The PDK used here is ASAP7 with modified .lib files: the timing, capacitance and power values were changed, while the .lef, .gds and wire RC files are unchanged. All results below are for the modified .lib, and differ from what the original PDK gives.

## src/rtl/bus_wr_target_pkg.sv

```systemverilog
// Shared definitions for the bus write target: address map, entry layout,
// commit FSM encoding and the address decode helper.
package bus_wr_target_pkg;

    localparam int ADDR_W     = 17;
    localparam int DATA_W     = 9;
    localparam int MEM_ADDR_W = 16;
    localparam int ENTRY_W    = 26;

    localparam logic [ADDR_W-1:0] MEM_LIMIT   = 17'h0FFFF;
    localparam logic [ADDR_W-1:0] LED_ADDR    = 17'h10000;
    localparam logic [ADDR_W-1:0] SCROLL_ADDR = 17'h10001;

    typedef enum logic {
        IDLE     = 1'b0,
        MEM_WAIT = 1'b1
    } state_t;

    typedef enum logic [1:0] {
        DEC_MEM,
        DEC_LED,
        DEC_SCROLL,
        DEC_DROP
    } dec_t;

    typedef struct packed {
        logic [ADDR_W-1:0] addr;
        logic [DATA_W-1:0] data;
    } wr_entry_t;

    // Classify a buffered write by where its address lands in the map.
    function automatic dec_t decode(input logic [ADDR_W-1:0] addr);
        if (addr <= MEM_LIMIT) begin
            return DEC_MEM;
        end else if (addr == LED_ADDR) begin
            return DEC_LED;
        end else if (addr == SCROLL_ADDR) begin
            return DEC_SCROLL;
        end else begin
            return DEC_DROP;
        end
    endfunction

endpackage

```

## src/rtl/bus_wr_target_if.sv

```systemverilog
// CPU store-path write bus: valid/ready handshake carrying address and data.
interface bus_wr_target_if;
    import bus_wr_target_pkg::*;

    logic [ADDR_W-1:0] bus_wraddr;
    logic [DATA_W-1:0] bus_wrdata;
    logic              bus_wrvalid;
    logic              bus_wrready;

    modport master (
        output bus_wraddr,
        output bus_wrdata,
        output bus_wrvalid,
        input  bus_wrready
    );

    modport slave (
        input  bus_wraddr,
        input  bus_wrdata,
        input  bus_wrvalid,
        output bus_wrready
    );

endinterface

```

## src/rtl/bus_wr_target_wr_fifo.sv

```systemverilog
// wr_fifo: parameterised synchronous FIFO with registered occupancy count.
// DEPTH must be a power of two so the pointers wrap by plain overflow.
module wr_fifo #(
    parameter int DEPTH = 4,
    parameter int WIDTH = 26
) (
    input  logic             clk,
    input  logic             rst,
    input  logic             push,
    input  logic             pop,
    input  logic [WIDTH-1:0] wr_data,
    output logic [WIDTH-1:0] rd_data,
    output logic             full,
    output logic             empty
);

    localparam int             PTR_W    = (DEPTH > 1) ? $clog2(DEPTH) : 1;
    localparam logic [PTR_W:0] FULL_CNT = (PTR_W + 1)'(DEPTH);

    logic [WIDTH-1:0] mem_q [DEPTH];
    logic [PTR_W-1:0] wr_ptr_q;
    logic [PTR_W-1:0] rd_ptr_q;
    logic [PTR_W:0]   count_q;
    logic             do_push;
    logic             do_pop;

    assign full    = (count_q == FULL_CNT);
    assign empty   = (count_q == '0);
    assign do_push = push && !full;
    assign do_pop  = pop && !empty;
    assign rd_data = mem_q[rd_ptr_q];

    // Pointer and occupancy bookkeeping; simultaneous push and pop leave the count unchanged.
    // NOTE: sequential state uses non-blocking assignments so every flop samples pre-edge values.
    always_ff @(posedge clk or posedge rst) begin
        if (rst) begin
            wr_ptr_q <= '0;
            rd_ptr_q <= '0;
            count_q  <= '0;
        end else begin
            if (do_push) begin
                wr_ptr_q <= wr_ptr_q + 1'b1;
            end
            if (do_pop) begin
                rd_ptr_q <= rd_ptr_q + 1'b1;
            end
            case ({do_push, do_pop})
                2'b10:   count_q <= count_q + 1'b1;
                2'b01:   count_q <= count_q - 1'b1;
                default: count_q <= count_q;
            endcase
        end
    end

    // Entry storage write port.
    // NOTE: storage is deliberately not reset; the cleared pointers and count make stale contents unreachable.
    always_ff @(posedge clk) begin
        if (do_push) begin
            mem_q[wr_ptr_q] <= wr_data;
        end
    end

endmodule

```

## src/rtl/bus_wr_target.sv

```systemverilog
// bus_wr_target: buffers CPU writes in a FIFO and commits them in order,
// either to memory (mem_* handshake) or to the LED / scroll control registers.
// Optional feature macro BUS_WR_DROPCNT_EN adds the saturating drop_cnt port
// counting writes to unmapped addresses.
module bus_wr_target
    import bus_wr_target_pkg::*;
#(
    parameter int FIFO_DEPTH = 4
) (
    input  logic                  clk,
    input  logic                  rst,
    bus_wr_target_if.slave        bus,
    output logic [MEM_ADDR_W-1:0] mem_addr,
    output logic [DATA_W-1:0]     mem_data,
    output logic                  mem_we,
    input  logic                  mem_ack,
    output logic [7:0]            led_reg,
    output logic [8:0]            scroll_reg
`ifdef BUS_WR_DROPCNT_EN
    ,
    output logic [7:0]            drop_cnt
`endif
);

    state_t    state_q;
    state_t    state_d;
    wr_entry_t push_entry;
    wr_entry_t head;
    dec_t      head_kind;
    logic      push;
    logic      pop;
    logic      full;
    logic      empty;

    // Ready depends only on the registered occupancy, never on bus_wrvalid.
    assign bus.bus_wrready = !full;
    assign push            = bus.bus_wrvalid && bus.bus_wrready;
    assign push_entry      = '{addr: bus.bus_wraddr, data: bus.bus_wrdata};
    assign head_kind       = decode(head.addr);

    wr_fifo #(
        .DEPTH (FIFO_DEPTH),
        .WIDTH (ENTRY_W)
    ) u_fifo (
        .clk     (clk),
        .rst     (rst),
        .push    (push),
        .pop     (pop),
        .wr_data (push_entry),
        .rd_data (head),
        .full    (full),
        .empty   (empty)
    );

    // Commit FSM state register.
    always_ff @(posedge clk or posedge rst) begin
        if (rst) begin
            state_q <= IDLE;
        end else begin
            state_q <= state_d;
        end
    end

    // Next state and pop: pop only in IDLE; a memory entry parks the FSM until acknowledged.
    // NOTE: defaults come first so every path assigns every output and no latch is inferred.
    always_comb begin
        state_d = state_q;
        pop     = 1'b0;
        case (state_q)
            IDLE: begin
                if (!empty) begin
                    pop = 1'b1;
                    if (head_kind == DEC_MEM) begin
                        state_d = MEM_WAIT;
                    end
                end
            end
            MEM_WAIT: begin
                if (mem_ack) begin
                    state_d = IDLE;
                end
            end
            default: state_d = IDLE;
        endcase
    end

    // Memory request: load on a memory pop, hold stable until the acknowledging edge.
    always_ff @(posedge clk or posedge rst) begin
        if (rst) begin
            mem_we   <= 1'b0;
            mem_addr <= '0;
            mem_data <= '0;
        end else if (pop && head_kind == DEC_MEM) begin
            mem_we   <= 1'b1;
            mem_addr <= head.addr[MEM_ADDR_W-1:0];
            mem_data <= head.data;
        end else if (state_q == MEM_WAIT && mem_ack) begin
            mem_we   <= 1'b0;
        end
    end

    // Control registers update in the same cycle their entry is popped.
    always_ff @(posedge clk or posedge rst) begin
        if (rst) begin
            led_reg    <= '0;
            scroll_reg <= '0;
        end else if (pop) begin
            if (head_kind == DEC_LED) begin
                led_reg <= head.data[7:0];
            end
            if (head_kind == DEC_SCROLL) begin
                scroll_reg <= head.data;
            end
        end
    end

`ifdef BUS_WR_DROPCNT_EN
    // Saturating count of entries discarded for landing outside the address map.
    always_ff @(posedge clk or posedge rst) begin
        if (rst) begin
            drop_cnt <= '0;
        end else if (pop && head_kind == DEC_DROP && drop_cnt != 8'hFF) begin
            drop_cnt <= drop_cnt + 8'd1;
        end
    end
`endif

endmodule

```

## src/flat_wrapper.sv

```systemverilog
// flat-port wrapper written by rule: the top's interface ports become plain ports
module bus_wr_target_flat import bus_wr_target_pkg::*;
#(
    parameter int FIFO_DEPTH = 4
)
  (clk, rst, mem_addr, mem_data, mem_we, mem_ack, led_reg, scroll_reg, bus_bus_wraddr, bus_bus_wrdata, bus_bus_wrvalid, bus_bus_wrready);
  bus_wr_target_if bus_i ();
  input  logic clk;
  input  logic rst;
  output logic [MEM_ADDR_W-1:0] mem_addr;
  output logic [DATA_W-1:0] mem_data;
  output logic mem_we;
  input  logic mem_ack;
  output logic [7:0] led_reg;
  output logic [8:0] scroll_reg;
  input wire logic [$bits(bus_i.bus_wraddr)-1:0] bus_bus_wraddr;
  input wire logic [$bits(bus_i.bus_wrdata)-1:0] bus_bus_wrdata;
  input wire logic [$bits(bus_i.bus_wrvalid)-1:0] bus_bus_wrvalid;
  output wire logic [$bits(bus_i.bus_wrready)-1:0] bus_bus_wrready;
  assign bus_i.bus_wraddr = bus_bus_wraddr;
  assign bus_i.bus_wrdata = bus_bus_wrdata;
  assign bus_i.bus_wrvalid = bus_bus_wrvalid;
  assign bus_bus_wrready = bus_i.bus_wrready;
  bus_wr_target #(.FIFO_DEPTH(FIFO_DEPTH)) u_core (.clk(clk), .rst(rst), .bus(bus_i), .mem_addr(mem_addr), .mem_data(mem_data), .mem_we(mem_we), .mem_ack(mem_ack), .led_reg(led_reg), .scroll_reg(scroll_reg));
endmodule
```

## config.mk

```make
export PLATFORM = asap7
export DESIGN_NAME = bus_wr_target_flat
export DESIGN_NICKNAME = d
export VERILOG_FILES = /design/src/rtl/bus_wr_target_pkg.sv /design/src/rtl/bus_wr_target_if.sv /design/src/rtl/bus_wr_target_wr_fifo.sv /design/src/rtl/bus_wr_target.sv /design/src/flat_wrapper.sv
export SDC_FILE = /design/constraint.sdc
export NUM_CORES = 1
export LEC_CHECK = 0
export BC_NLDM_LIB_FILES = /design/modified/asap7sc7p5t_AO_RVT_FF_nldm_211120.lib /design/modified/asap7sc7p5t_INVBUF_RVT_FF_nldm_220122.lib /design/modified/asap7sc7p5t_OA_RVT_FF_nldm_211120.lib /design/modified/asap7sc7p5t_SIMPLE_RVT_FF_nldm_211120.lib /design/modified/asap7sc7p5t_SEQ_RVT_FF_nldm_220123.lib
export BUFFER_PORTS_ARGS = -buffer_cell BUFx2_ASAP7_75t_R
export CAP_MARGIN = 0
export CORE_MARGIN = 1
export CORE_UTILIZATION = 54
export CORNER = BC
export DETAILED_ROUTE_END_ITERATION = 12
export HOLD_SLACK_MARGIN = 6.0
export PLACE_DENSITY = 0.89
export REMOVE_ABC_BUFFERS = 1
export SLEW_MARGIN = 0
export SYNTH_ARGS = -nofsm -noshare
export SYNTH_HDL_FRONTEND = slang
export SYNTH_SLANG_ARGS = --single-unit
```

## constraint.sdc

```tcl
# times in ps, capacitances in fF
create_clock -name clk -period 205 [get_ports clk]
set_input_delay 30.75 -clock clk [delete_from_list [all_inputs] [get_ports clk]]
set_output_delay 30.75 -clock clk [all_outputs]
set_load 1 [all_outputs]
```

## asap7_excerpts/config.mk

```make
# Excerpt of asap7/config.mk
# A value set with ?= is a default, which the design's own settings replace.
export DONT_USE_CELLS          = *x1p*_ASAP7* *xp*_ASAP7*
export DONT_USE_CELLS          += SDF* ICG*
export PLACE_DENSITY ?= 0.60
export MIN_ROUTING_LAYER       ?= M2
export MIN_CLK_ROUTING_LAYER   ?= M4
export MAX_ROUTING_LAYER       ?= M7
```

## asap7_excerpts/tech.lef

```lef
# Excerpt of asap7/lef/asap7_tech_1x_201209.lef
LAYER M1
  TYPE ROUTING ;
  DIRECTION VERTICAL ;
  PITCH 0.036 ;
  WIDTH 0.018 ;
END M1
LAYER M2
  TYPE ROUTING ;
  DIRECTION HORIZONTAL ;
  WIDTH 0.018 ;
  PITCH 0.045 0.036 ;
END M2
LAYER M3
  TYPE ROUTING ;
  DIRECTION VERTICAL ;
  PITCH 0.036 ;
  WIDTH 0.018 ;
END M3
LAYER M4
  TYPE ROUTING ;
  DIRECTION HORIZONTAL ;
  PITCH 0.048 ;
  WIDTH 0.024 ;
END M4
LAYER M5
  TYPE ROUTING ;
  DIRECTION VERTICAL ;
  PITCH 0.048 ;
  WIDTH 0.024 ;
END M5
LAYER M6
  TYPE ROUTING ;
  DIRECTION HORIZONTAL ;
  PITCH 0.064 ;
  WIDTH 0.032 ;
END M6
LAYER M7
  TYPE ROUTING ;
  DIRECTION VERTICAL ;
  PITCH 0.064 ;
  WIDTH 0.032 ;
  TYPE ROUTING ;
  DIRECTION VERTICAL ;
END M7
# Excerpt of asap7/lef/asap7sc7p5t_28_R_1x_220121a.lef
SITE asap7sc7p5t
  CLASS CORE ;
  SIZE 0.054 BY 0.270 ;
END asap7sc7p5t
```

## asap7_excerpts/setRC.tcl

```tcl
# Excerpt of asap7/setRC.tcl
# kohm/um and fF/um, for estimates until the routed wires are extracted.
set_layer_rc -layer M2 -resistance 4.62311E-02 -capacitance 1.84542E-01
set_layer_rc -layer M3 -resistance 3.63251E-02 -capacitance 1.53955E-01
set_layer_rc -layer M4 -resistance 2.03083E-02 -capacitance 1.89434E-01
set_layer_rc -layer M5 -resistance 1.93005E-02 -capacitance 1.71593E-01
set_layer_rc -layer M6 -resistance 1.18619E-02 -capacitance 1.76146E-01
set_layer_rc -layer M7 -resistance 1.25311E-02 -capacitance 1.47030E-01
set_wire_rc -signal -resistance 3.23151E-02 -capacitance 1.73323E-01
set_wire_rc -clock -resistance 5.13971E-02 -capacitance 1.44549E-01
```

## asap7_excerpts/modified/cells.lib

```liberty
/* modified .lib: these are not the original PDK's values */
/* An excerpt, not the whole library; the values are the modified ones that the flow read. Cells:
   for some kinds of gate, the type with the most total area after synthesis of the first run. Some
   cells of the worst setup path after synthesis of the first run are included. Some of that path's
   arcs have their delay table, with only the index points near the path's slews and loads. Of an
   arc's conditions, only those that set its delay on the path are kept. Further tables are
   examples, with their first few index points only. Units and nominal conditions, the same in each
   file, are given once. Everything else is left out. */
/* /design/modified/asap7sc7p5t_AO_RVT_FF_nldm_211120.lib (modified) */
library (asap7sc7p5t_AO_RVT_FF_nldm_211120) {
  delay_model : table_lookup;
  capacitive_load_unit (1,ff);
  leakage_power_unit : "1pW";
  time_unit : "1ps";
  voltage_unit : "1V";
  input_threshold_pct_fall : 50;
  input_threshold_pct_rise : 50;
  nom_voltage : 0.77;
  output_threshold_pct_fall : 50;
  output_threshold_pct_rise : 50;
  slew_lower_threshold_pct_fall : 10;
  slew_lower_threshold_pct_rise : 10;
  slew_upper_threshold_pct_fall : 90;
  slew_upper_threshold_pct_rise : 90;
  lu_table_template (delay_template_7x7_x1) {
    variable_1 : input_net_transition;
    variable_2 : total_output_net_capacitance;
  }
  power_lut_template (power_template_7x7_x1) {
    variable_1 : input_transition_time;
    variable_2 : total_output_net_capacitance;
  }
  cell (AO21x1_ASAP7_75t_R) {
    area : 0.08748;
    leakage_power () {
      value : 173.872;
    }
    pin (Y) {
      direction : output;
      function : "(A1 * A2) + (B)";
      internal_power () {
        related_pin : "B";
        when : "(!A1 * !A2)";
        rise_power (power_template_7x7_x1) {
          index_1 ("5, 10");
          index_2 ("0.72, 1.44");
          values ( \
            "0.18809, 0.196939", \
            "0.179059, 0.18634" \
          );
        }
      }
    }
    pin (A1) {
      direction : input;
      capacitance : 0.644808;
    }
    pin (A2) {
      direction : input;
      capacitance : 0.65954;
    }
    pin (B) {
      direction : input;
      capacitance : 0.659842;
    }
  }
  cell (AOI21x1_ASAP7_75t_R) {
    area : 0.11664;
    pin (Y) {
      direction : output;
      function : "(!A1 * !B) + (!A2 * !B)";
      timing () {
        related_pin : "B";
        timing_sense : negative_unate;
        timing_type : combinational;
        when : "(A1 * !A2)";
        cell_rise (delay_template_7x7_x1) {
          index_1 ("5, 10");
          index_2 ("0.36, 0.72");
          values ( \
            "7.83287, 9.01336", \
            "9.57954, 10.7631" \
          );
        }
      }
    }
    pin (A1) {
      direction : input;
      capacitance : 1.28938;
    }
    pin (A2) {
      direction : input;
      capacitance : 1.13336;
    }
    pin (B) {
      direction : input;
      capacitance : 1.29128;
    }
  }
}
/* /design/modified/asap7sc7p5t_INVBUF_RVT_FF_nldm_220122.lib (modified) */
library (asap7sc7p5t_INVBUF_RVT_FF_nldm_211120) {
  lu_table_template (delay_template_7x7_x1) {
    variable_1 : input_net_transition;
    variable_2 : total_output_net_capacitance;
  }
  cell (BUFx12f_ASAP7_75t_R) {
    area : 0.26244;
    pin (Y) {
      direction : output;
      function : "A";
      timing () {
        related_pin : "A";
        timing_sense : positive_unate;
        timing_type : combinational;
        cell_fall (delay_template_7x7_x1) {
          index_1 ("5, 10");
          index_2 ("5.76, 11.52, 23.04");
          values ( \
            "9.8016, 11.1991, 13.5308", \
            "11.0838, 12.4824, 14.8318" \
          );
        }
      }
    }
    pin (A) {
      direction : input;
      capacitance : 2.10742;
    }
  }
  cell (BUFx2_ASAP7_75t_R) {
    area : 0.0729;
    leakage_power () {
      value : 191.353;
    }
    pin (Y) {
      direction : output;
      function : "A";
    }
    pin (A) {
      direction : input;
      capacitance : 0.467404;
    }
  }
  cell (BUFx3_ASAP7_75t_R) {
    area : 0.08748;
    pin (Y) {
      direction : output;
      function : "A";
      timing () {
        related_pin : "A";
        timing_sense : positive_unate;
        timing_type : combinational;
        cell_fall (delay_template_7x7_x1) {
          index_1 ("5, 10");
          index_2 ("1.44, 2.88, 5.76, 11.52");
          values ( \
            "9.74024, 11.0286, 13.2017, 17.0398", \
            "11.0314, 12.3206, 14.4883, 18.328" \
          );
        }
      }
    }
    pin (A) {
      direction : input;
      capacitance : 0.561746;
    }
  }
  cell (BUFx6f_ASAP7_75t_R) {
    area : 0.1458;
    pin (Y) {
      direction : output;
      function : "A";
      timing () {
        related_pin : "A";
        timing_sense : positive_unate;
        timing_type : combinational;
        cell_fall (delay_template_7x7_x1) {
          index_1 ("10, 20, 40");
          index_2 ("2.88, 5.76, 11.52, 23.04");
          values ( \
            "10.6921, 11.9873, 14.196, 18.0777", \
            "13.1525, 14.4678, 16.636, 20.5155", \
            "16.6838, 18.072, 20.3408, 24.304" \
          );
        }
      }
    }
    pin (A) {
      direction : input;
      capacitance : 1.07986;
    }
  }
  cell (INVx1_ASAP7_75t_R) {
    area : 0.04374;
    leakage_power () {
      value : 73.0603;
    }
    pin (Y) {
      direction : output;
      function : "!A";
      timing () {
        related_pin : "A";
        timing_sense : negative_unate;
        timing_type : combinational;
        cell_rise (delay_template_7x7_x1) {
          index_1 ("5, 10, 20");
          index_2 ("0.72, 1.44");
          values ( \
            "4.68473, 6.46604", \
            "6.01789, 7.98289", \
            "7.90457, 10.5147" \
          );
        }
      }
    }
    pin (A) {
      direction : input;
      capacitance : 0.663205;
    }
  }
}
/* /design/modified/asap7sc7p5t_OA_RVT_FF_nldm_211120.lib (modified) */
library (asap7sc7p5t_OA_RVT_FF_nldm_211120) {
  lu_table_template (delay_template_7x7_x1) {
    variable_1 : input_net_transition;
    variable_2 : total_output_net_capacitance;
  }
  cell (OA211x2_ASAP7_75t_R) {
    area : 0.11664;
    leakage_power () {
      value : 183.483;
    }
    pin (Y) {
      direction : output;
      function : "(A1 * B * C) + (A2 * B * C)";
      timing () {
        related_pin : "C";
        timing_sense : positive_unate;
        timing_type : combinational;
        when : "(A1 * A2 * B)";
        cell_fall (delay_template_7x7_x1) {
          index_1 ("5, 10, 20, 40");
          index_2 ("1.44, 2.88, 5.76");
          values ( \
            "23.615, 26.1418, 30.1564", \
            "24.9434, 27.4818, 31.5075", \
            "27.7976, 30.3403, 34.3528", \
            "33.97, 36.5144, 40.5155" \
          );
        }
      }
    }
    pin (A1) {
      direction : input;
      capacitance : 0.573636;
    }
    pin (A2) {
      direction : input;
      capacitance : 0.604644;
    }
    pin (B) {
      direction : input;
      capacitance : 0.463238;
    }
    pin (C) {
      direction : input;
      capacitance : 0.474097;
    }
  }
}
/* /design/modified/asap7sc7p5t_SIMPLE_RVT_FF_nldm_211120.lib (modified) */
library (asap7sc7p5t_SIMPLE_RVT_FF_nldm_250407) {
  lu_table_template (delay_template_7x7) {
    variable_1 : input_net_transition;
    variable_2 : total_output_net_capacitance;
  }
  power_lut_template (power_template_7x7) {
    variable_1 : input_transition_time;
    variable_2 : total_output_net_capacitance;
  }
  cell (AND2x2_ASAP7_75t_R) {
    area : 0.08748;
    cell_leakage_power : 169.984;
    leakage_power () {
      value : 169.984;
    }
    pin (Y) {
      direction : output;
      function : "(A * B)";
      timing () {
        related_pin : "A";
        timing_sense : positive_unate;
        timing_type : combinational;
        cell_rise (delay_template_7x7) {
          index_1 ("5, 10, 20");
          index_2 ("1.44, 2.88");
          values ( \
            "14.3666, 16.8266", \
            "15.3255, 17.7832", \
            "17.0369, 19.5076" \
          );
        }
      }
    }
    pin (A) {
      direction : input;
      capacitance : 0.492008;
    }
    pin (B) {
      direction : input;
      capacitance : 0.502;
    }
  }
  cell (NAND2x1_ASAP7_75t_R) {
    area : 0.08748;
    cell_leakage_power : 114.646;
    leakage_power () {
      value : 114.646;
    }
    pin (Y) {
      direction : output;
      function : "(!A) + (!B)";
      timing () {
        related_pin : "A";
        timing_sense : negative_unate;
        timing_type : combinational;
        cell_rise (delay_template_7x7) {
          index_1 ("5, 10");
          index_2 ("0.72, 1.44");
          values ( \
            "6.04885, 7.61062", \
            "7.3273, 8.8984" \
          );
        }
      }
    }
    pin (A) {
      direction : input;
      capacitance : 1.11135;
    }
    pin (B) {
      direction : input;
      capacitance : 1.11297;
    }
  }
  cell (NOR2x1_ASAP7_75t_R) {
    area : 0.08748;
    cell_leakage_power : 78.4427;
    leakage_power () {
      value : 78.4427;
    }
    pin (Y) {
      direction : output;
      function : "(!A * !B)";
      timing () {
        related_pin : "A";
        timing_sense : negative_unate;
        timing_type : combinational;
        cell_rise (delay_template_7x7) {
          index_1 ("5, 10");
          index_2 ("0.72, 1.44");
          values ( \
            "6.58985, 8.42458", \
            "7.77353, 9.66682" \
          );
        }
      }
      internal_power () {
        related_pin : "B";
        rise_power (power_template_7x7) {
          index_1 ("5, 10, 20");
          index_2 ("0.72, 1.44, 2.88");
          values ( \
            "0.891649, 0.912255, 0.928828", \
            "0.868739, 0.885827, 0.908347", \
            "0.86469, 0.873361, 0.887723" \
          );
        }
      }
    }
    pin (A) {
      direction : input;
      capacitance : 1.27464;
    }
    pin (B) {
      direction : input;
      capacitance : 1.2919;
    }
  }
  cell (OR3x1_ASAP7_75t_R) {
    area : 0.08748;
    cell_leakage_power : 128.14;
    leakage_power () {
      value : 128.14;
    }
    pin (Y) {
      direction : output;
      function : "(A) + (B) + (C)";
    }
    pin (A) {
      direction : input;
      capacitance : 0.529493;
    }
    pin (B) {
      direction : input;
      capacitance : 0.496681;
    }
    pin (C) {
      direction : input;
      capacitance : 0.523477;
    }
  }
  cell (OR4x1_ASAP7_75t_R) {
    area : 0.10206;
    pin (Y) {
      direction : output;
      function : "(A) + (B) + (C) + (D)";
      timing () {
        related_pin : "B";
        timing_sense : positive_unate;
        timing_type : combinational;
        cell_fall (delay_template_7x7) {
          index_1 ("5, 10, 20");
          index_2 ("0.72, 1.44, 2.88");
          values ( \
            "20.6516, 23.1599, 27.2505", \
            "21.4766, 23.9783, 28.0682", \
            "23.3388, 25.8342, 29.926" \
          );
        }
      }
    }
    pin (A) {
      direction : input;
      capacitance : 0.532113;
    }
    pin (B) {
      direction : input;
      capacitance : 0.497052;
    }
    pin (C) {
      direction : input;
      capacitance : 0.495991;
    }
    pin (D) {
      direction : input;
      capacitance : 0.510659;
    }
  }
  cell (TIEHIx1_ASAP7_75t_R) {
    area : 0.04374;
    cell_leakage_power : 1.52213;
    leakage_power () {
      value : 1.52213;
    }
    pin (H) {
      direction : output;
      function : "1";
    }
  }
  cell (XNOR2x2_ASAP7_75t_R) {
    area : 0.16038;
    cell_leakage_power : 253.159;
    leakage_power () {
      value : 253.159;
    }
    pin (Y) {
      direction : output;
      function : "(A * B) + (!A * !B)";
      timing () {
        related_pin : "A";
        timing_sense : non_unate;
        timing_type : combinational;
        cell_rise (delay_template_7x7) {
          index_1 ("5, 10");
          index_2 ("1.44, 2.88, 5.76");
          values ( \
            "20.9427, 23.2327, 27.3442", \
            "22.1096, 24.4051, 28.5125" \
          );
        }
      }
    }
    pin (A) {
      direction : input;
      capacitance : 1.2554;
    }
    pin (B) {
      direction : input;
      capacitance : 1.17663;
    }
  }
}
/* /design/modified/asap7sc7p5t_SEQ_RVT_FF_nldm_220123.lib (modified) */
library (asap7sc7p5t_SEQ_RVT_FF_nldm_220123) {
  lu_table_template (delay_template_7x7) {
    variable_1 : input_net_transition;
    variable_2 : total_output_net_capacitance;
  }
  power_lut_template (passive_power_template_7x1) {
    variable_1 : input_transition_time;
  }
  cell (DFFASRHQNx1_ASAP7_75t_R) {
    area : 0.37908;
    pin (QN) {
      direction : output;
      function : "IQN";
      timing () {
        related_pin : "CLK";
        timing_sense : non_unate;
        timing_type : rising_edge;
        cell_fall (delay_template_7x7) {
          index_1 ("5, 10");
          index_2 ("0.72, 1.44, 2.88");
          values ( \
            "47.8443, 52.9773, 61.2511", \
            "49.8515, 54.991, 63.2658" \
          );
        }
      }
    }
    pin (CLK) {
      direction : input;
      capacitance : 0.533341;
    }
    pin (D) {
      direction : input;
      capacitance : 0.660835;
    }
    pin (RESETN) {
      direction : input;
      capacitance : 0.851084;
    }
    pin (SETN) {
      direction : input;
      capacitance : 1.23433;
    }
    ff (IQN,IQNN) {
      clear : "!SETN";
      clocked_on : "CLK";
      next_state : "!D";
      preset : "!RESETN";
    }
  }
  cell (DFFHQNx1_ASAP7_75t_R) {
    area : 0.2916;
    leakage_power () {
      value : 278.791;
    }
    pin (QN) {
      direction : output;
      function : "IQN";
    }
    pin (CLK) {
      direction : input;
      capacitance : 0.553331;
      internal_power () {
        when : "(!D * !QN)";
        fall_power (passive_power_template_7x1) {
          index_1 ("5, 10, 20");
          values ( \
            "0.905123, 0.897817, 0.891314" \
          );
        }
      }
    }
    pin (D) {
      direction : input;
      capacitance : 0.658631;
    }
    ff (IQN,IQNN) {
      clocked_on : "CLK";
      next_state : "!D";
    }
  }
}
```

Results with the modified .lib:
# == The excerpt's cells in the synthesized netlist of the first run ==
# synth_cells_by_type
lib_cell,count,area_um2
DFFHQNx1,104,30.326
DFFASRHQNx1,51,19.333
AO21x1,124,10.848
NOR2x1,108,9.448
OA211x2,34,3.966
NAND2x1,44,3.849
INVx1,87,3.805
BUFx2,31,2.260
AOI21x1,19,2.216
AND2x2,22,1.925
OR3x1,21,1.837
BUFx3,14,1.225
XNOR2x2,6,0.962
OR4x1,9,0.919
BUFx12f,3,0.787
BUFx6f,4,0.583
TIEHIx1,1,0.044
types not in the excerpt (10),83,10.425
total,765,104.757

# == Slew, load and delay along the worst setup path after synthesis of the first run ==
# OpenSTA, ideal clock, no wires.
# synth_launch
kind,register -> register
launch_clock_arrival_ps,0.0
# synth_arcs
lib_cell,arc,edges,input_transition_ps,fanout,load_cap_fF,arc_delay_ps
DFFASRHQNx1,CLK to QN,rise to fall,0.0,2,2.16,55.1
BUFx4f,A to Y,fall to fall,30.1,10,4.75,17.0
BUFx3,A to Y,fall to fall,8.0,10,5.65,13.9
OA211x2,C to Y,fall to fall,10.1,2,1.02,24.2
OR4x1,B to Y,fall to fall,8.9,2,1.79,24.8
OR4x1,B to Y,fall to fall,13.4,1,1.08,23.3
BUFx6f,A to Y,fall to fall,10.3,8,9.35,13.4
BUFx12f,A to Y,fall to fall,9.1,10,10.35,12.0
OA31x2,A1 to Y,fall to fall,7.0,1,1.29,15.1
AOI21x1,B to Y,fall to rise,8.2,1,0.66,10.0
# synth_capture
t_arrival_ps,208.9
required_ps,185.1
path_slack_ps,-23.7

Results with the modified .lib:
==> metrics, run 1 <==
worst slew pin tran 79.8 ps; Seq cells post-synth between 150 and 200; VDD IR max slightly above 20 mV; Final Wtd Congestion approximately 0.57; clock share of power 0.154; Root Buffer BUFx4; H-tree depth 4; final WL 2090 um; layout cell share with drive strength beyond 1 0.361; port bufs 73; nets 988; total grt overflow 0; IO Count 74; Setup WS pre-CTS -25.2 ps; sequential area share after synthesis 0.474; largest net degree at the start of global routing 52; Worst Path Buf+Inv 2; Power Total 9.01 mW; post-placement cell count 997; Max Cap Viol 0; most frequent cells in the layout 124 x AO21x1, 115 x BUFx2, 104 x NOR2x1, 104 x DFFHQNx1, 86 x INVx1; first-pass GRT wire length 3270 um; Vias/cell 6.72; fin cells 1,073; most common cell after layout, fill and taps aside AO21x1; NetSw 2.56 mW; Ant. Diodes 0; number of setup violations in the final report 19; sequential share of power 0.327; switching share of power 0.284; min cycle time layout 235 ps; hold_ws approximately 8 ps; Rel. slew slack 0.751; Total GRT Usage 0.102; M3 wire length roughly 1100 um; status finished with violations; vias in the first global route roughly 6,800; Clock Path Buffers 2; RSZ-0062 raised after global routing yes; Final ANT Viol Nets 0; crit-path max FO 18; 1st-pass router iterations 4; Most Frequent Cell on Critical Path OR4x1; Largest register FFs 104; die area 254 um^2; Reg clk slew, reported paths 10 ps; via count 7,213; P per Cell Area 70,800 nW/um^2; Initial Util 0.548; Largest regs u_core.u_fifo.mem_q (104), u_core.mem_addr (16); Worst path max stage delay 57 ps; fmax ~4.3 GHz; highest-delay cell along the critical path DFFASRHQNx1; Iteration-0 DRC Markers 175; Die Wd 15.9 um; Leak 142 nW; Area growth syn-to-layout 21.4%; Comb power frac 0.520; CTS tree built; Syn Inst Count 765; warnings from Yosys 1; max-slew violation count 0; Post-Synthesis Mean Instance Area ~0.14 um^2; Post-synth ARST share 0.329; Mapped Area 105 um^2; # clock sinks 155; M4 wire length approximately 240 um; dpl hpwl 1450 um; Clock Latency Late Sink 46 ps; critical path type flop to flop; Die Y 15.9 um; Worst EP arrival roughly 260 ps; number of remaining DRC errors 0; clock skew about 3.4 ps; Hold Path Class input pin to flop; crit-path leading delay family simple AND/OR/NAND/NOR gates; core area 191 um^2; failing checks setup timing; final hold viol count 0; Unique masters post-synth 27; critical path cell sequence BUFx3, NAND2x1, OA211x2, OR4x1, OR4x1, BUFx6f, OA31x2, AOI21x1; Setup WS post-layout -30.1 ps; FP Rows 51; startpoint class of the critical path flop; dominant synthesized flop cell DFFHQNx1; largest register by flop count u_core.u_fifo.mem_q; M2 wire length 735 um; Tcrit/Tclk final 1.15; WL per Instance 1.95 um; CP endpoint kind flop; Internal 6.45 mW; TritonCTS buffer count 17; CP required 231 ps
## cell families after synthesis
logic type / count (synthesis) / synth area share
other: 1 / 0.000418
AOI/OAI and AO/OA: 233 / 0.236
buffers and inverters: 144 / 0.0877
xor gates and xnor gates: 6 / 0.00919
and+or+nand+nor: 226 / 0.192
DFF: 155 / 0.474
## tightest hold or removal path: cells and delay by family
kind | cells | cell delay (ps)
AO/OA/AOI/OAI | 1 | 18
buffers and inverters | 2 | 20
## synthesized netlist by cell type, types with 19 or more instances
cell type,instances,area share
OA21x2,36,0.035
DFFASRHQNx1,51,0.18
AOI21x1,19,0.021
BUFx2,31,0.022
AO21x1,124,0.10
OR3x1,21,0.018
AND2x2,22,0.018
NOR2x1,108,0.090
DFFHQNx1,104,0.29
INVx1,87,0.036
NAND2x1,44,0.037
OA211x2,34,0.038
## metal layers
layer | share of wire | vias up | global-route usage
M3 | 0.51 | 452 | 0.212
M7 | 0 | - | 0
M4 | 0.11 | 55 | 0.0270
M2 | 0.35 | 3871 | 0.233
M6 | 0 | 0 | 0
M5 | 0.024 | 0 | 0.0234
M1 | - | 2835 | -
## timing repair
item | 4_1_cts | 5_1_grt
gates resized for setup | 3 | 9
endpoints found under the setup margin | 41 | 33
pin swaps | 0 | 3
setup buffers | 2 | 1
hold buffers | 32 | 9
endpoints found under the hold margin | 156 | 11
## per-stage QoR
stage | area [um^2] | utilization | TNS (ps)
6_report | 127 | 0.665 | -483
4_1_cts | 126 | 0.659 | -456
3_3_place_gp | 118 | 0.616 | -358
5_1_grt | 127 | 0.665 | -611
2_1_floorplan | 102 | - | -25353
3_5_place_dp | 118 | 0.616 | -463
## worst paths after layout
path | startpoint | to | slack, ps | cells after the start
max in group asynchronous | rst | u_core.mem_addr[15]$_DFFE_PP0P_ | 156 | 6
worst min-delay path | bus_bus_wrdata[1] | u_core.u_fifo.mem_q[1][1]$_DFFE_PP_ | 8 | 3
worst min register to register | u_core.mem_addr[8]$_DFFE_PP0P_ | u_core.mem_addr[8]$_DFFE_PP0P_ | 55 | 2
min in group asynchronous | rst | u_core.mem_addr[6]$_DFFE_PP0P_ | 19 | 6
worst max register to register | u_core.u_fifo.rd_ptr_q[0]$_DFFE_PP0P_ | u_core.led_reg[6]$_DFFE_PP0P_ | -30 | 8
worst max-delay path | u_core.u_fifo.rd_ptr_q[0]$_DFFE_PP0P_ | u_core.led_reg[6]$_DFFE_PP0P_ | -30 | 8
## power groups by stage
stage	clock network, mW	registers (mW)	logic (mW)
detailed placement	0	2.96	4.52
floorplan	0	3.01	3.18
CTS	1.39	2.93	4.62
global route	1.42	2.96	4.83
global placement	0	2.96	4.46
finish	1.39	2.94	4.68
## final cells by class
class,instances,area [um^2]
Fill cell,846,63.9
Sequential cell,155,49.7
Multi-Input combinational cell,465,46.4
Timing Repair Buffer,180,16.5
Clock buffer,22,4.69
Inverter,88,3.88
Tap cell,102,2.97
Tie cell,51,2.23
Clock inverter,10,0.802
Note: power is estimated with default switching activity, not from simulation.
==> run 2, diff against run 1 <==
CORE_UTILIZATION = 50   (was 54)
PLACE_DENSITY = 0.84   (was 0.89)
Results with the modified .lib:
==> metrics, run 2 (synthesized netlist as in run 1, its figures left out) <==
status finished with violations; failing checks setup timing; Worst EP arrival 261 ps (about the same); Internal 6.44 mW (-0.15%); Finished Cell Area 127 um^2 (about the same); Iteration-0 DRC Markers 130 (-26%); Rel. slew slack 0.637 (-0.114); busiest layer in global routing M2; VDD IR max 17.0 mV (-15%); total grt overflow 0 (unchanged); Clock Path Buffers 2 (unchanged); fmax 4.26 GHz (+0.14%); Max Cap Viol 0 (unchanged); P per Cell Area 70,600 nW/um^2 (-0.25%); largest net degree at the start of global routing 52 (unchanged); via count 7,175 (-0.53%); Reg clk slew, reported paths 10 ps (about the same); RSZ-0062 raised after global routing yes; dpl hpwl 1420 um (-1.6%); Die Wd 16.5 um (+3.4%); Die Y 16.5 um (+3.4%); critical path type flop to flop; number of setup violations in the final report 41 (+22); most frequent cells in the layout 124 x AO21x1, 108 x NOR2x1, 108 x BUFx2, 104 x DFFHQNx1, 87 x INVx1; CTS tree built; post-placement cell count 1,012 (+1.5%); Clock Latency Late Sink 46 ps (about the same); Area growth syn-to-layout 21.3% (about the same); port bufs 73 (unchanged); Tcrit/Tclk final 1.15 (-0.00165); clock skew 3.19 ps (-0.204 ps); Largest register FFs 104 (unchanged); Comb power frac 0.521 (about the same); H-tree depth 4 (unchanged); max-slew violation count 0 (unchanged); TritonCTS buffer count 17 (unchanged); CP required 231 ps (about the same); Final Wtd Congestion 0.538 (-5.6%); fin util 0.616 (-0.0494); number of remaining DRC errors 0 (unchanged); first-pass GRT wire length 3210 um (-1.8%); GR Util M3 0.185 (-0.0268); M4 Use GR 0.0238 (-0.00314); final hold viol count 0 (unchanged); switching share of power 0.283 (-0.00112); # clock sinks 155 (unchanged); Final ANT Viol Nets 0 (unchanged); startpoint class of the critical path flop; vias in the first global route 6,698 (-2.0%); layout cell share with drive strength beyond 1 0.358 (-0.00390); fin cells 1,082 (+0.84%); min cycle time layout 235 ps (-0.338 ps); nets 993 (+0.51%); clock share of power 0.154 (about the same); core area 206 um^2 (+8.0%); Root Buffer BUFx4; sequential share of power 0.326 (about the same); IO Count 74 (unchanged); NetSw 2.54 mW (-0.70%); WL per Instance 1.85 um (-5.2%); M2 wire length 775 um (+5.4%); Setup WS pre-CTS -21.0 ps (+4.23 ps); Leak 142 nW (+0.17%); die area 271 um^2 (+7.0%); final WL 2000 um (-4.4%); Setup WS post-layout -29.8 ps (+0.338 ps); worst slew pin tran 116 ps (+36.4 ps); largest register by flop count u_core.u_fifo.mem_q; M3 wire length 979 um (-8.0%); Vias/cell 6.63 (-1.4%); M4 wire length 193 um (-19%); Initial Util 0.508 (-0.0404); M2 usage 0.221 (-0.0117); crit-path max FO 9 (-9); Ant. Diodes 0 (unchanged); Total GRT Usage 0.0931 (-0.00866); Largest regs u_core.u_fifo.mem_q (104), u_core.mem_addr (16); FP Rows 53 (+3.9%); DP Area 118 um^2 (+0.72%); Hold Path Class input pin to asynchronous set/reset pin; most common cell after layout, fill and taps aside AO21x1; CP endpoint kind flop; 1st-pass router iterations 5 (+1)
[run 2: path summary, 6_finish.rpt]
path                                                            start                              endpoint  slack (ps)  depth (start not counted)
worst max-delay path            u_core.u_fifo.rd_ptr_q[0]$_DFFE_PP0P_      u_core.scroll_reg[3]$_DFFE_PP0P_         -30                          9
worst min-delay path                                              rst        u_core.mem_addr[5]$_DFFE_PP0P_           6                          4
worst max register to register  u_core.u_fifo.rd_ptr_q[0]$_DFFE_PP0P_      u_core.scroll_reg[3]$_DFFE_PP0P_         -30                          9
worst min register to register         u_core.mem_addr[2]$_DFFE_PP0P_        u_core.mem_addr[2]$_DFFE_PP0P_          54                          1
max in group asynchronous                                         rst       u_core.mem_addr[13]$_DFFE_PP0P_         161                          4
min in group clk                                   bus_bus_wraddr[16]  u_core.u_fifo.mem_q[2][25]$_DFFE_PP_           8                          3
[run 2: routing by layer]
metal,part of all wire,vias to the layer above
M1,-,2845
M2,0.39,3901
M3,0.49,374
M4,0.097,55
M5,0.025,0
M6,0,0
M7,0,-
[run 2: power by group through the flow]
| stage | Combinational [mW] | Clock [mW] | Sequential [mW] |
|---|---|---|---|
| 2_1_floorplan | 3.18 | 0 | 3.01 |
| 5_1_grt | 4.83 | 1.42 | 2.95 |
| 6_report | 4.67 | 1.38 | 2.92 |
| 3_5_place_dp | 4.58 | 0 | 2.95 |
| 3_3_place_gp | 4.54 | 0 | 2.95 |
| 4_1_cts | 4.67 | 1.38 | 2.92 |
[run 2: what timing repair did]
item | CTS | global route
endpoints found under the hold margin | 124 | 5
hold buffers | 31 | 3
resized for setup | 6 | 0
cloned | 3 | 0
setup buffers | 1 | 0
endpoints found under the setup margin | 41 | 42
[run 2: per-stage QoR]
| stage | total power, mW | TNS (ps) | hold WS (ps) |
|---|---|---|---|
| global placement | 7.49 | -382 | 33.9 |
| floorplan | 6.19 | -25353 | 22.9 |
| finish | 8.98 | -776 | 6.13 |
| CTS | 8.98 | -617 | 6.34 |
| global route | 9.20 | -985 | 6.21 |
| detailed placement | 7.54 | -456 | 33.7 |
[run 2: final cells by class]
| type | count | area (um^2) |
|---|---|---|
| fill | 998 | 79.2 |
| sequential | 155 | 49.7 |
| multi-input combinational | 465 | 45.9 |
| timing repair buffer | 185 | 16.8 |
| clock buffer | 21 | 4.48 |
| inverter | 88 | 3.86 |
| tap | 106 | 3.09 |
| tie | 51 | 2.23 |
| clock inverter | 11 | 1.04 |
[run 2: critical path, cell delays in order, from the launching register on]
cell and delay, ps:
DFFASRHQNx1 54, BUFx6f 15, BUFx12f 12, NAND2x1 4
OA211x2 23, OR4x1 25, OR4x1 30, BUFx6f 15
OA31x2 16, AOI21x1 11
